<file path="src/rtl/shift_pkg.sv">
// Shared constants for the shift_pipe execution unit: datapath widths and opcodes.
package shift_pkg;

   localparam int N = 16;
   localparam int C = 4;

   localparam logic [1:0] OP_ROL = 2'b00;
   localparam logic [1:0] OP_SLL = 2'b01;
   localparam logic [1:0] OP_ROR = 2'b10;
   localparam logic [1:0] OP_SRL = 2'b11;

endpackage

</file>
<file path="src/rtl/barrel_rotl.sv">
// Combinational N-bit left rotator: log stages of 2:1 muxes, stage k rotates by 2**k.
module barrel_rotl
   import shift_pkg::*;
(
   input  logic [N-1:0] d,
   input  logic [C-1:0] amt,
   output logic [N-1:0] q
);

   logic [N-1:0] stage [0:C];

   assign stage[0] = d;

   for (genvar k = 0; k < C; k++) begin : g_stage
      localparam int SH = 1 << k;
      assign stage[k+1] = amt[k] ? {stage[k][N-1-SH:0], stage[k][N-1:N-SH]} : stage[k];
   end

   assign q = stage[C];

endmodule

</file>
<file path="src/rtl/shift_pipe.sv">
// Two-stage shift/rotate unit: every op becomes a left rotate plus a result mask.
// Optional registered zero flag when SHIFT_ZERO_FLAG_EN is defined.
module shift_pipe
   import shift_pkg::*;
(
   input  logic         clk,
   input  logic         rst,
   input  logic         in_valid,
   output logic         in_ready,
   input  logic [1:0]   op,
   input  logic [N-1:0] data_in,
   input  logic [C-1:0] cnt,
   output logic         out_valid,
   input  logic         out_ready,
   output logic [N-1:0] data_out
`ifdef SHIFT_ZERO_FLAG_EN
   ,
   output logic         zero
`endif
);

   localparam logic [N-1:0] ALL_ONES = '1;

   // Handshake: a transfer happens on a rising edge where valid and ready are both
   // high; in_ready depends on out_ready combinationally, there is no skid buffer.
   logic         adv1;
   logic         adv2;

   logic         v1;
   logic [N-1:0] d1;
   logic [C-1:0] amt1;
   logic [N-1:0] mask1;

   logic [C-1:0] neg_cnt;
   logic [C-1:0] amt_d;
   logic [N-1:0] mask_d;
   logic [N-1:0] rot_q;
   logic [N-1:0] result;

   assign adv2     = !out_valid || out_ready;
   assign adv1     = !v1 || adv2;
   assign in_ready = adv1;

   // A right move by cnt equals a left rotate by (N - cnt) mod N.
   assign neg_cnt = {C{1'b0}} - cnt;

   always_comb begin
      amt_d  = cnt;
      mask_d = ALL_ONES;
      case (op)
         OP_SLL: mask_d = ALL_ONES << cnt;
         OP_ROR: amt_d  = neg_cnt;
         OP_SRL: begin
            amt_d  = neg_cnt;
            mask_d = ALL_ONES >> cnt;
         end
         default: ;
      endcase
   end

   barrel_rotl u_rotl (
      .d   (d1),
      .amt (amt1),
      .q   (rot_q)
   );

   assign result = rot_q & mask1;

   always_ff @(posedge clk) begin
      if (rst) begin
         v1        <= 1'b0;
         d1        <= '0;
         amt1      <= '0;
         mask1     <= '0;
         out_valid <= 1'b0;
         data_out  <= '0;
`ifdef SHIFT_ZERO_FLAG_EN
         zero      <= 1'b0;
`endif
      end else begin
         if (adv1) begin
            v1    <= in_valid;
            d1    <= data_in;
            amt1  <= amt_d;
            mask1 <= mask_d;
         end
         if (adv2) begin
            out_valid <= v1;
            data_out  <= result;
`ifdef SHIFT_ZERO_FLAG_EN
            zero      <= ~|result;
`endif
         end
      end
   end

endmodule

</file>
<file path="config.mk">
export PLATFORM = asap7
export DESIGN_NAME = shift_pipe
export DESIGN_NICKNAME = d
export VERILOG_FILES = /design/src/rtl/shift_pkg.sv /design/src/rtl/barrel_rotl.sv /design/src/rtl/shift_pipe.sv
export SDC_FILE = /design/constraint.sdc
export NUM_CORES = 1
export LEC_CHECK = 0
export ABC_AREA = 1
export BUFFER_PORTS_ARGS = -buffer_cell BUFx3_ASAP7_75t_R
export CAP_MARGIN = 30
export CELL_PAD_IN_SITES_DETAIL_PLACEMENT = 0
export CELL_PAD_IN_SITES_GLOBAL_PLACEMENT = 1
export CORE_MARGIN = 1
export CORE_UTILIZATION = 50
export CORNER = BC
export CTS_CLUSTER_DIAMETER = 15
export DETAILED_ROUTE_END_ITERATION = 8
export HOLD_SLACK_MARGIN = 6.0
export MAX_ROUTING_LAYER = M5
export PLACE_DENSITY = 0.91
export SYNTH_ARGS = -nofsm -noshare
export SYNTH_HDL_FRONTEND = slang
export SYNTH_HIERARCHICAL = 1
export SYNTH_MINIMUM_KEEP_SIZE = 0
export SYNTH_SLANG_ARGS = --single-unit
</file>
<file path="constraint.sdc">
# times in ps, capacitances in fF
create_clock -name clk -period 280 [get_ports clk]
set_clock_uncertainty 5 [all_clocks]
set_input_delay 14 -clock clk [delete_from_list [all_inputs] [get_ports clk]]
set_output_delay 14 -clock clk [all_outputs]
set_load 5 [all_outputs]
</file>
==> reports/results.ini, run 1 <==
[global_routing]
grt_first_pass_wirelength_um = 1820
use_m2 = 0.191
grt_max_degree = 34
grt_busiest_layer = M2
m4_usage = 0.0155
gr-usage-m3 = 0.177
globalRouteOverflowTotal = 0
track_usage = 0.109
grt_pass1_vias = 4077

[placement]
placedCellCount = 614
place_ws_ps = 61.2
io_buffer_count = 43
globalplace.congestion = 0.650
hpwl_um = 828

[detailed_routing]
num_vias = 4212
dr_wl_m3_um = 551
dr_wl_m4_um = 55
drc = 0
ant_nets = 0
viasPerCell = 6.08
post_drt_wl_per_cell_um = 1.54
drt_wl_total_um = 1070
drt_iter0_markers = 39
wl_m2_um = 441
firstDrtPassIters = 3

[timing]
rsz0062_at_grt = false
finalSetupTns_ps = 0
finalMaxSlewViolations = 0
period_share = 0.898
slew_headroom = 0.571
tightest_slew_ps = 137
setup_violations = 0
max_freq_mhz = 3980
finalWorstSetupSlack_ps = 28.7
min_period_ps = 251
hold_viol_final = 0

[setup_path]
cpLargestDelayFamily = buffers and inverters
crit_required_ps = 261
worstPathCellList = NOR2x2, NAND2x2, BUFx3, BUFx3
cp-startpoint = out_valid
worst-path-max-fanout = 27
rrSetupSlack_ps = 58
slowest_delay_ps = 47
cp-start-kind = register
worstSetupPathType = register to output pin
end_kind = output pin
r2r_end = d1[5]
cp.arrival_ps = 232
crit_end = in_ready
reg2reg_from = out_valid
crit_top_cell = BUFx3
rr_worst_depth = 7
slowest_stage = DFFHQNx1
cp.depth = 4
crit_buf_inv = 2

[floorplanning]
die_x_um = 12.9
num_rows = 39
fp.dieH_um = 12.9
ioPinCount = 44
die_area_sq_um = 165
core_sq_um = 114
start_util = 0.518

[cts]
cts_buffers = 5
cts.sinks = 54
cts-hold-fix-buffers = 72
cts.path.max_buffers = 2
clk_pin_slew_ps = 24
post_cts_resized = 0
clk_latency_ps = 46
cts_setup_buffers = 0
htree_levels = 2
cts-root-buf = BUFx4
cts_tree = built

[logic_synthesis]
syn_area_sq_um = 58.9
avgSynthCellArea_sq_um = 0.114
ys_warn_count = 33
synth_comb_area_leader = compound AO/OA/AOI/OAI gates
synth_top_cell_area_share = 0.267
seq_area_frac_synth = 0.267
synthAdderAreaFrac = 0
synth_top_cell_by_area = DFFHQNx1
dominantRegCellSynth = DFFHQNx1
synth-simple-area-share = 0.190
synth.distinct_cells = 25
async_reset_ff_frac = 0
synth_cells = 516
synth_top_cells_by_area = DFFHQNx1 27%, OAI21x1 20%, AOI21x1 13%, INVx1 7.4%, AO21x1 6.5%
synth_compound_area_frac = 0.402
syn-num-nets = 542
synth-seq-cells = 54
synth_xor_area_frac = 0.00272

[power_and_ir_drop]
intPower_uw = 480
p_sw_frac = 0.356
vdd_drop_max_v = 0.00474
seqPwrFrac = 0.428
power_density_nw_per_um2 = 10900
p_leak_nw = 40.1
comb_power_share = 0.343
clockPowerShare = 0.228
finalPower_uw = 745
p_switching_uw = 265

[final_layout]
syn2layout_area_growth_pct = 15.9
nets = 641
drive_above_1_share = 0.276
regArea_sq_um = 15.7
fill_cells = 621
multi_input_area_sq_um = 35.0
n_antenna_cell = 0
final_cells = 693

[status]
status = completed

[flow_run]
drv_cap = 0

[min_path]
hold_path_class = primary input to register

## sequential cells by signal, summed over array words and instances (netlist names)
signal	cells
d1	16
amt1	4
v1	1
data_out	16
mask1	16
out_valid	1
## per-layer routing
metal | vias to the layer above | share of wire
M2 | 2213 | 0.41
M3 | 139 | 0.51
M5 | 0 | 0.021
M6 | 0 | 0
M4 | 28 | 0.051
M1 | 1832 | -
M7 | - | 0
## worst min-delay path by stage
stage	startpoint	to	slack, ps	cells past startpoint
after floorplan	data_in[10]	d1[10]	12	2
after global placement	data_in[13]	d1[13]	24	3
after detailed placement	data_in[0]	d1[0]	24	3
after CTS	cnt[0]	amt1[0]	7	5
after global routing	cnt[0]	amt1[0]	8	5
final	cnt[0]	amt1[0]	6	5
## through the flow
step | util | hold WS, ps | cell area (sq um)
global route | 0.600 | 7.86 | 68.2
finish | 0.600 | 6.24 | 68.2
detailed placement | 0.546 | 24.4 | 62.1
CTS | 0.600 | 6.80 | 68.2
floorplan | - | 11.7 | 58.9
global placement | 0.546 | 24.1 | 62.1
## power groups by stage
stage          clock network [mW]  registers (mW)  logic (mW)
2_1_floorplan                   0           0.329       0.208
4_1_cts                     0.170           0.320       0.256
3_3_place_gp                    0           0.330       0.231
5_1_grt                     0.178           0.320       0.268
3_5_place_dp                    0           0.330       0.233
6_report                    0.170           0.319       0.256
## placed cells by master, fill, tap and decap left out, drive strengths merged
cell type	count
BUF	128
INV	104
OAI21	101
AOI21	65
NAND2	57
DFFHQN	54
AO21	44
NOR2	32
AND2	19
AND3	4
OA21	3
NAND3	2
XOR2	1
AOI211	1
## worst register-to-register path: stages (launching register included)
cell	delay, ps
DFFHQNx1	46
NOR2x2	31
NAND2x2	24
INVx2	26
BUFx6f	32
OAI21x1	21
BUFx2	19
AOI21x1	9
## cell type report
class,instances,area share
clock inverter,1,0.00171
timing repair buffer,122,0.142
multi-input combinational,329,0.513
inverter,103,0.0684
clock buffer,6,0.0109
sequential,54,0.231
tap,78,0.0333
## synthesized netlist by cell type, drive strengths merged (2+ instances only)
master and number:
OAI21 101, AND3 4, DFFHQN 54, NAND3 2, INV 103, AND2 19
AO21 44, NOR2 32, NAND2 57, OA21 3, BUF 30, AOI21 65
## cell families (layout without fill, tap and decap cells)
group	count (synthesis)	in the layout
compound gates	214	214
buf+inv	133	232
simple gates	114	114
flops	54	54
xor+xnor	1	1
No activity file was read; power rests on OpenSTA's default activity.
==> inputs of run 2 (changes only) <==
--- a/config.mk
+++ b/config.mk
@@ -11,15 +11,13 @@
 export CELL_PAD_IN_SITES_DETAIL_PLACEMENT = 0
 export CELL_PAD_IN_SITES_GLOBAL_PLACEMENT = 1
 export CORE_MARGIN = 1
-export CORE_UTILIZATION = 50
+export CORE_UTILIZATION = 51
 export CORNER = BC
 export CTS_CLUSTER_DIAMETER = 15
 export DETAILED_ROUTE_END_ITERATION = 8
 export HOLD_SLACK_MARGIN = 6.0
 export MAX_ROUTING_LAYER = M5
-export PLACE_DENSITY = 0.91
+export PLACE_DENSITY = 0.92
 export SYNTH_ARGS = -nofsm -noshare
 export SYNTH_HDL_FRONTEND = slang
-export SYNTH_HIERARCHICAL = 1
-export SYNTH_MINIMUM_KEEP_SIZE = 0
 export SYNTH_SLANG_ARGS = --single-unit
==> run 2 against run 1 <==
Net effect:
- sequential share of layout area rose by 1.5 points
- area after synthesis shrank 7.2%
- wire length increased by 1.9%
- sequential power grew 2%
- highest routed layer unchanged
==> reports/results.ini, run 2 <==
[timing]
period_share = 0.776
finalMaxSlewViolations = 0
finalSetupTns_ps = 0
hold_slack_ps = 6.62
tightest_slew_ps = 119
min_period_ps = 217
hold_viol_final = 0
setup_violations = 0
slew_headroom = 0.629
rsz0062_at_grt = false
max_freq_mhz = 4600

[logic_synthesis]
seq_area_frac_synth = 0.288
synth_common_cells = 92 x AOI21x1, 54 x DFFHQNx1, 49 x OAI21x1
synth_cells = 436
avgSynthCellArea_sq_um = 0.125
synth.distinct_cells = 30
syn_area_sq_um = 54.6
syn-num-nets = 462
async_reset_ff_frac = 0
synth_top_cell_area_share = 0.288
synth_top_cells_by_area = DFFHQNx1 29%, AOI21x1 20%, OAI21x1 10%, OA21x2 7.8%, AO21x1 5.8%
synth_top_cell_by_area = DFFHQNx1
ys_warn_count = 1
synth-seq-cells = 54
yosysMostFrequentCell = AOI21x1
dominantRegCellSynth = DFFHQNx1

[cts]
cts.path.max_buffers = 2
post_cts_resized = 0
htree_levels = 2
cts-root-buf = BUFx2
clk_pin_slew_ps = 36
cts_setup_buffers = 0
cts.sinks = 54
clk_latency_ps = 45
cts_tree = built
cts_buffers = 5
cts-hold-fix-buffers = 69

[power_and_ir_drop]
vdd_drop_max_v = 0.00316
power_density_nw_per_um2 = 11200
p_leak_nw = 37.5

[final_layout]
mostFrequentLayoutCells = 92 x AOI21x1, 74 x BUFx2, 54 x DFFHQNx1, 50 x BUFx3, 49 x OAI21x1
final_common_cell = AOI21x1
syn2layout_area_growth_pct = 17.2
fill_cells = 560
reg_top3 = d1: 16 flops, data_out: 16 flops, mask1: 16 flops
drive_above_1_share = 0.404
nets = 560
n_antenna_cell = 0

[floorplanning]
start_util = 0.516
fp.dieH_um = 12.4
die_x_um = 12.4
core_sq_um = 106
die_area_sq_um = 153
ioPinCount = 44
num_rows = 38

[setup_path]
end_kind = output pin
cp.arrival_ps = 198
crit_required_ps = 261
cp-start-kind = register
worst-path-max-fanout = 37
worstSetupPathType = register to output pin

[global_routing]
track_usage = 0.120
grt_first_pass_wirelength_um = 1830
grt_max_degree = 38
globalRouteOverflowTotal = 0
grt_pass1_vias = 3963

[placement]
io_buffer_count = 43
hpwl_um = 799
globalplace.congestion = 0.619

[status]
status = completed

[detailed_routing]
viasPerCell = 6.78
drc = 0
num_vias = 4136
drt_iter0_markers = 53
firstDrtPassIters = 3
ant_nets = 0
post_drt_wl_per_cell_um = 1.79
drt_wl_total_um = 1090

[flow_run]
drv_cap = 0

[min_path]
hold_path_class = primary input to register

## run 2: critical path: stages, from the launching register on
cell and delay [ps]:
DFFHQNx1 50, NOR2x2 14, NAND2x2 10, BUFx3 42
BUFx3 28
## run 2: stage by stage
step	utilization	power, mW	setup WS (ps)	instance area, sq um	cells
6_report	0.605	0.717	62.6	64.0	610
5_1_grt	0.605	0.738	54.8	64.0	610
4_1_cts	0.605	0.717	65.4	64.0	610
3_5_place_dp	0.551	0.554	69.9	58.3	534
3_3_place_gp	0.551	0.552	71.9	58.3	534
2_1_floorplan	-	0.525	110	54.6	436
## run 2: final cells by class
| class | count | area (sq um) | share of cell area |
|---|---|---|---|
| Timing Repair Buffer | 119 | 9.40 | 0.147 |
| Sequential cell | 54 | 15.7 | 0.246 |
| Inverter | 65 | 4.16 | 0.0649 |
| Clock inverter | 1 | 0.117 | 0.00182 |
| Clock buffer | 6 | 0.598 | 0.00934 |
| Multi-Input combinational cell | 289 | 31.8 | 0.496 |
| Tap cell | 76 | 2.22 | 0.0346 |
## run 2: logic make-up (layout without fill, tap and decap cells)
logic type             count (synthesis)  after routing  share of synthesized area
flip-flops                            54             54                      0.288
AO/OA/AOI/OAI                        232            232                      0.470
AND/OR/NAND/NOR                       55             55                      0.106
buffers and inverters                 93            191                      0.130
XOR/XNOR                               2              2                    0.00587
## run 2: routing by layer
| metal | wire [um] | global-route usage | up-vias |
|---|---|---|---|
| M5 | 21 | 0.0164 | 0 |
| M4 | 84 | 0.0206 | 25 |
| M2 | 439 | 0.214 | 2247 |
| M7 | 0 | - | - |
| M3 | 544 | 0.192 | 195 |
| M1 | - | - | 1669 |
| M6 | 0 | - | 0 |
## run 2: power by group
part / internal, mW / switching, mW
sequential: 0.309 / 0.0168
combinational: 0.0993 / 0.140
clock: 0.0529 / 0.0981
total: 0.462 / 0.255
## run 2: worst paths after layout
kind / slack, ps / start / end / cells after the start
min reg2reg: 38 / mask1[0] / mask1[0] / 1
max: 63 / out_valid / in_ready / 4
max reg2reg: 69 / amt1[0] / data_out[11] / 7
min: 7 / out_ready / out_valid / 4
==> inputs of run 3 (changes only) <==
--- a/config.mk
+++ b/config.mk
@@ -5,19 +5,19 @@
 export SDC_FILE = /design/constraint.sdc
 export NUM_CORES = 1
 export LEC_CHECK = 0
-export ABC_AREA = 1
+export ABC_AREA = 0
 export BUFFER_PORTS_ARGS = -buffer_cell BUFx3_ASAP7_75t_R
 export CAP_MARGIN = 30
 export CELL_PAD_IN_SITES_DETAIL_PLACEMENT = 0
 export CELL_PAD_IN_SITES_GLOBAL_PLACEMENT = 1
 export CORE_MARGIN = 1
-export CORE_UTILIZATION = 51
+export CORE_UTILIZATION = 47
 export CORNER = BC
 export CTS_CLUSTER_DIAMETER = 15
 export DETAILED_ROUTE_END_ITERATION = 8
 export HOLD_SLACK_MARGIN = 6.0
 export MAX_ROUTING_LAYER = M5
-export PLACE_DENSITY = 0.92
+export PLACE_DENSITY = 0.87
 export SYNTH_ARGS = -nofsm -noshare
 export SYNTH_HDL_FRONTEND = slang
 export SYNTH_SLANG_ARGS = --single-unit
==> constraint.sdc (replaced) <==
# times in ps, capacitances in fF
create_clock -name clk -period 222 [get_ports clk]
set_clock_uncertainty 5 [all_clocks]
set_input_delay 11.1 -clock clk [delete_from_list [all_inputs] [get_ports clk]]
set_output_delay 11.1 -clock clk [all_outputs]
set_load 5 [all_outputs]
==> run 3 against run 2 <==
Net effect:
- non-clock buffer count grew 4
- critical path depth is 1 higher
- register-to-register slack worse by 58 ps
- sequential share of layout area up 0.59 points
- setup slack got worse by 53 ps
- sequential power up 26%
- flip-flop and latch count unchanged
- combinational power up 33%
- critical path type unchanged
- largest cell class unchanged
==> reports/results.ini, run 3 <==
[min_path]
holdPathStages = 4
hold_path_class = primary input to register

[setup_path]
rr_worst_depth = 6
cp-start-kind = register
worstPathCellList = OR2x6, NOR2x2, INVx2, BUFx3, BUFx3
cp.arrival_ps = 196
worstSetupPathType = register to output pin
crit_required_ps = 206
end_kind = output pin
worst-path-max-fanout = 18
slowest_stage = DFFHQNx1
crit_top_cell = BUFx3
slowest_delay_ps = 49

[detailed_routing]
drt_iter0_markers = 120
dr_wl_m4_um = 119
drt_wl_total_um = 1190
num_vias = 4435
drc = 0
dr_wl_m3_um = 573
ant_nets = 0
post_drt_wl_per_cell_um = 1.95
viasPerCell = 7.29
wl_m2_um = 462
firstDrtPassIters = 4

[timing]
finalWorstSetupSlack_ps = 9.47
finalMaxSlewViolations = 0
slew_headroom = 0.665
finalSetupTns_ps = 0
max_freq_mhz = 4710
tightest_slew_ps = 107
hold_viol_final = 0
min_period_ps = 213
setup_violations = 0
period_share = 0.957

[global_routing]
grt_pass1_vias = 3947
globalRouteOverflowTotal = 0
grt_max_degree = 50
grt_first_pass_wirelength_um = 1910
track_usage = 0.123

[placement]
hpwl_um = 865
globalplace.congestion = 0.728
place_ws_ps = 23.7
placed_cell_area_sq_um = 56.4
io_buffer_count = 43
placedCellCount = 530

[final_layout]
syn2layout_area_growth_pct = 19.8
reg_top3 = d1: 16 flops, data_out: 16 flops, mask1: 16 flops
nets = 557
fill_cells = 583
n_antenna_cell = 0
multi_input_area_sq_um = 30.5
final_cells = 608
mostFrequentLayoutCells = 75 x BUFx2, 67 x INVx1, 54 x DFFHQNx1, 51 x BUFx3, 45 x OA211x2
regArea_sq_um = 15.7
final_common_cell = BUFx2
drive_above_1_share = 0.489
finish.instance_area_sq_um = 62.5

[power_and_ir_drop]
power_density_nw_per_um2 = 15300
p_leak_nw = 39.2
vdd_drop_max_v = 0.00638

[cts]
cts.path.max_buffers = 2
cts.sinks = 54
htree_levels = 2
cts_tree = built
clk_pin_slew_ps = 38
cts_buffers = 5
clk_latency_ps = 45
cts-root-buf = BUFx2

[status]
status = completed

[logic_synthesis]
synth_top_cell_area_share = 0.302
avgSynthCellArea_sq_um = 0.121
synth_cells = 432
async_reset_ff_frac = 0
synth_top_cell_by_area = DFFHQNx1
ys_warn_count = 1
seq_area_frac_synth = 0.302
synth_common_cells = 67 x INVx1, 54 x DFFHQNx1, 45 x OA211x2
synth_top_cells_by_area = DFFHQNx1 30%, OA211x2 10%, AO221x1 7.5%, OA21x2 6.1%, INVx1 5.6%
dominantRegCellSynth = DFFHQNx1
synth-seq-cells = 54
syn_area_sq_um = 52.2
syn-num-nets = 458
yosysMostFrequentCell = INVx1
synth.distinct_cells = 36

[floorplanning]
num_rows = 38
ioPinCount = 44
start_util = 0.485
fp.dieH_um = 12.5
die_x_um = 12.5
core_sq_um = 107
die_area_sq_um = 157

[flow_run]
drv_cap = 0

## run 3: worst paths after layout
path / start / endpoint / slack (ps)
max reg2reg: amt1[1] / data_out[10] / 11
min reg2reg: mask1[11] / mask1[11] / 37
min: cnt[0] / amt1[0] / 10
max: out_valid / in_ready / 9
## run 3: cell type report
| cell class | count | share of cell area |
|---|---|---|
| inverter | 71 | 0.0508 |
| clock buffer | 7 | 0.0140 |
| sequential | 54 | 0.252 |
| timing repair buffer | 123 | 0.159 |
| multi-input combinational | 276 | 0.488 |
| tap | 76 | 0.0354 |
| clock inverter | 1 | 0.00117 |
## run 3: kinds of logic (layout without fill, tap and decap cells)
logic type,count (synthesis),count (layout),share of synthesized area
xor gates and xnor gates,2,2,0.00615
and+or+nand+nor,133,133,0.253
buffers and inverters,102,202,0.115
DFF,54,54,0.302
AOI/OAI and AO/OA,141,141,0.324
## run 3: timing repair
item,CTS,global route
hold buffers,69,0
hold endpoints to repair,32,0
endpoints found under the setup margin,1,1
setup buffers,0,1
gates resized for setup,1,1
pin swaps,0,0
## run 3: where the power goes
group          total [mW]  internal (mW)  switching, mW
Sequential          0.412          0.394         0.0174
Clock               0.224         0.0998          0.124
Combinational       0.320          0.160          0.161
## run 3: routing by layer
layer | vias up | track usage | share of wire
M7 | - | - | 0
M6 | 0 | - | 0
M5 | 0 | 0.0205 | 0.027
M4 | 34 | 0.0229 | 0.10
M3 | 280 | 0.189 | 0.48
M2 | 2363 | 0.226 | 0.39
M1 | 1758 | - | -
## run 3: critical path: cells and delay by family (launching register included)
family	cells	cell delay (ps)
buffers and inverters	3	57
flip-flops	1	49
AND/OR/NAND/NOR	2	43
## run 3: through the flow
stage | hold slack (ps) | total power [mW] | util
after floorplan | 10.9 | 0.664 | -
after global placement | 24.2 | 0.710 | 0.524
after detailed placement | 23.9 | 0.712 | 0.524
after CTS | 8.17 | 0.953 | 0.580
after global routing | 8.06 | 0.979 | 0.582
final | 9.88 | 0.956 | 0.582
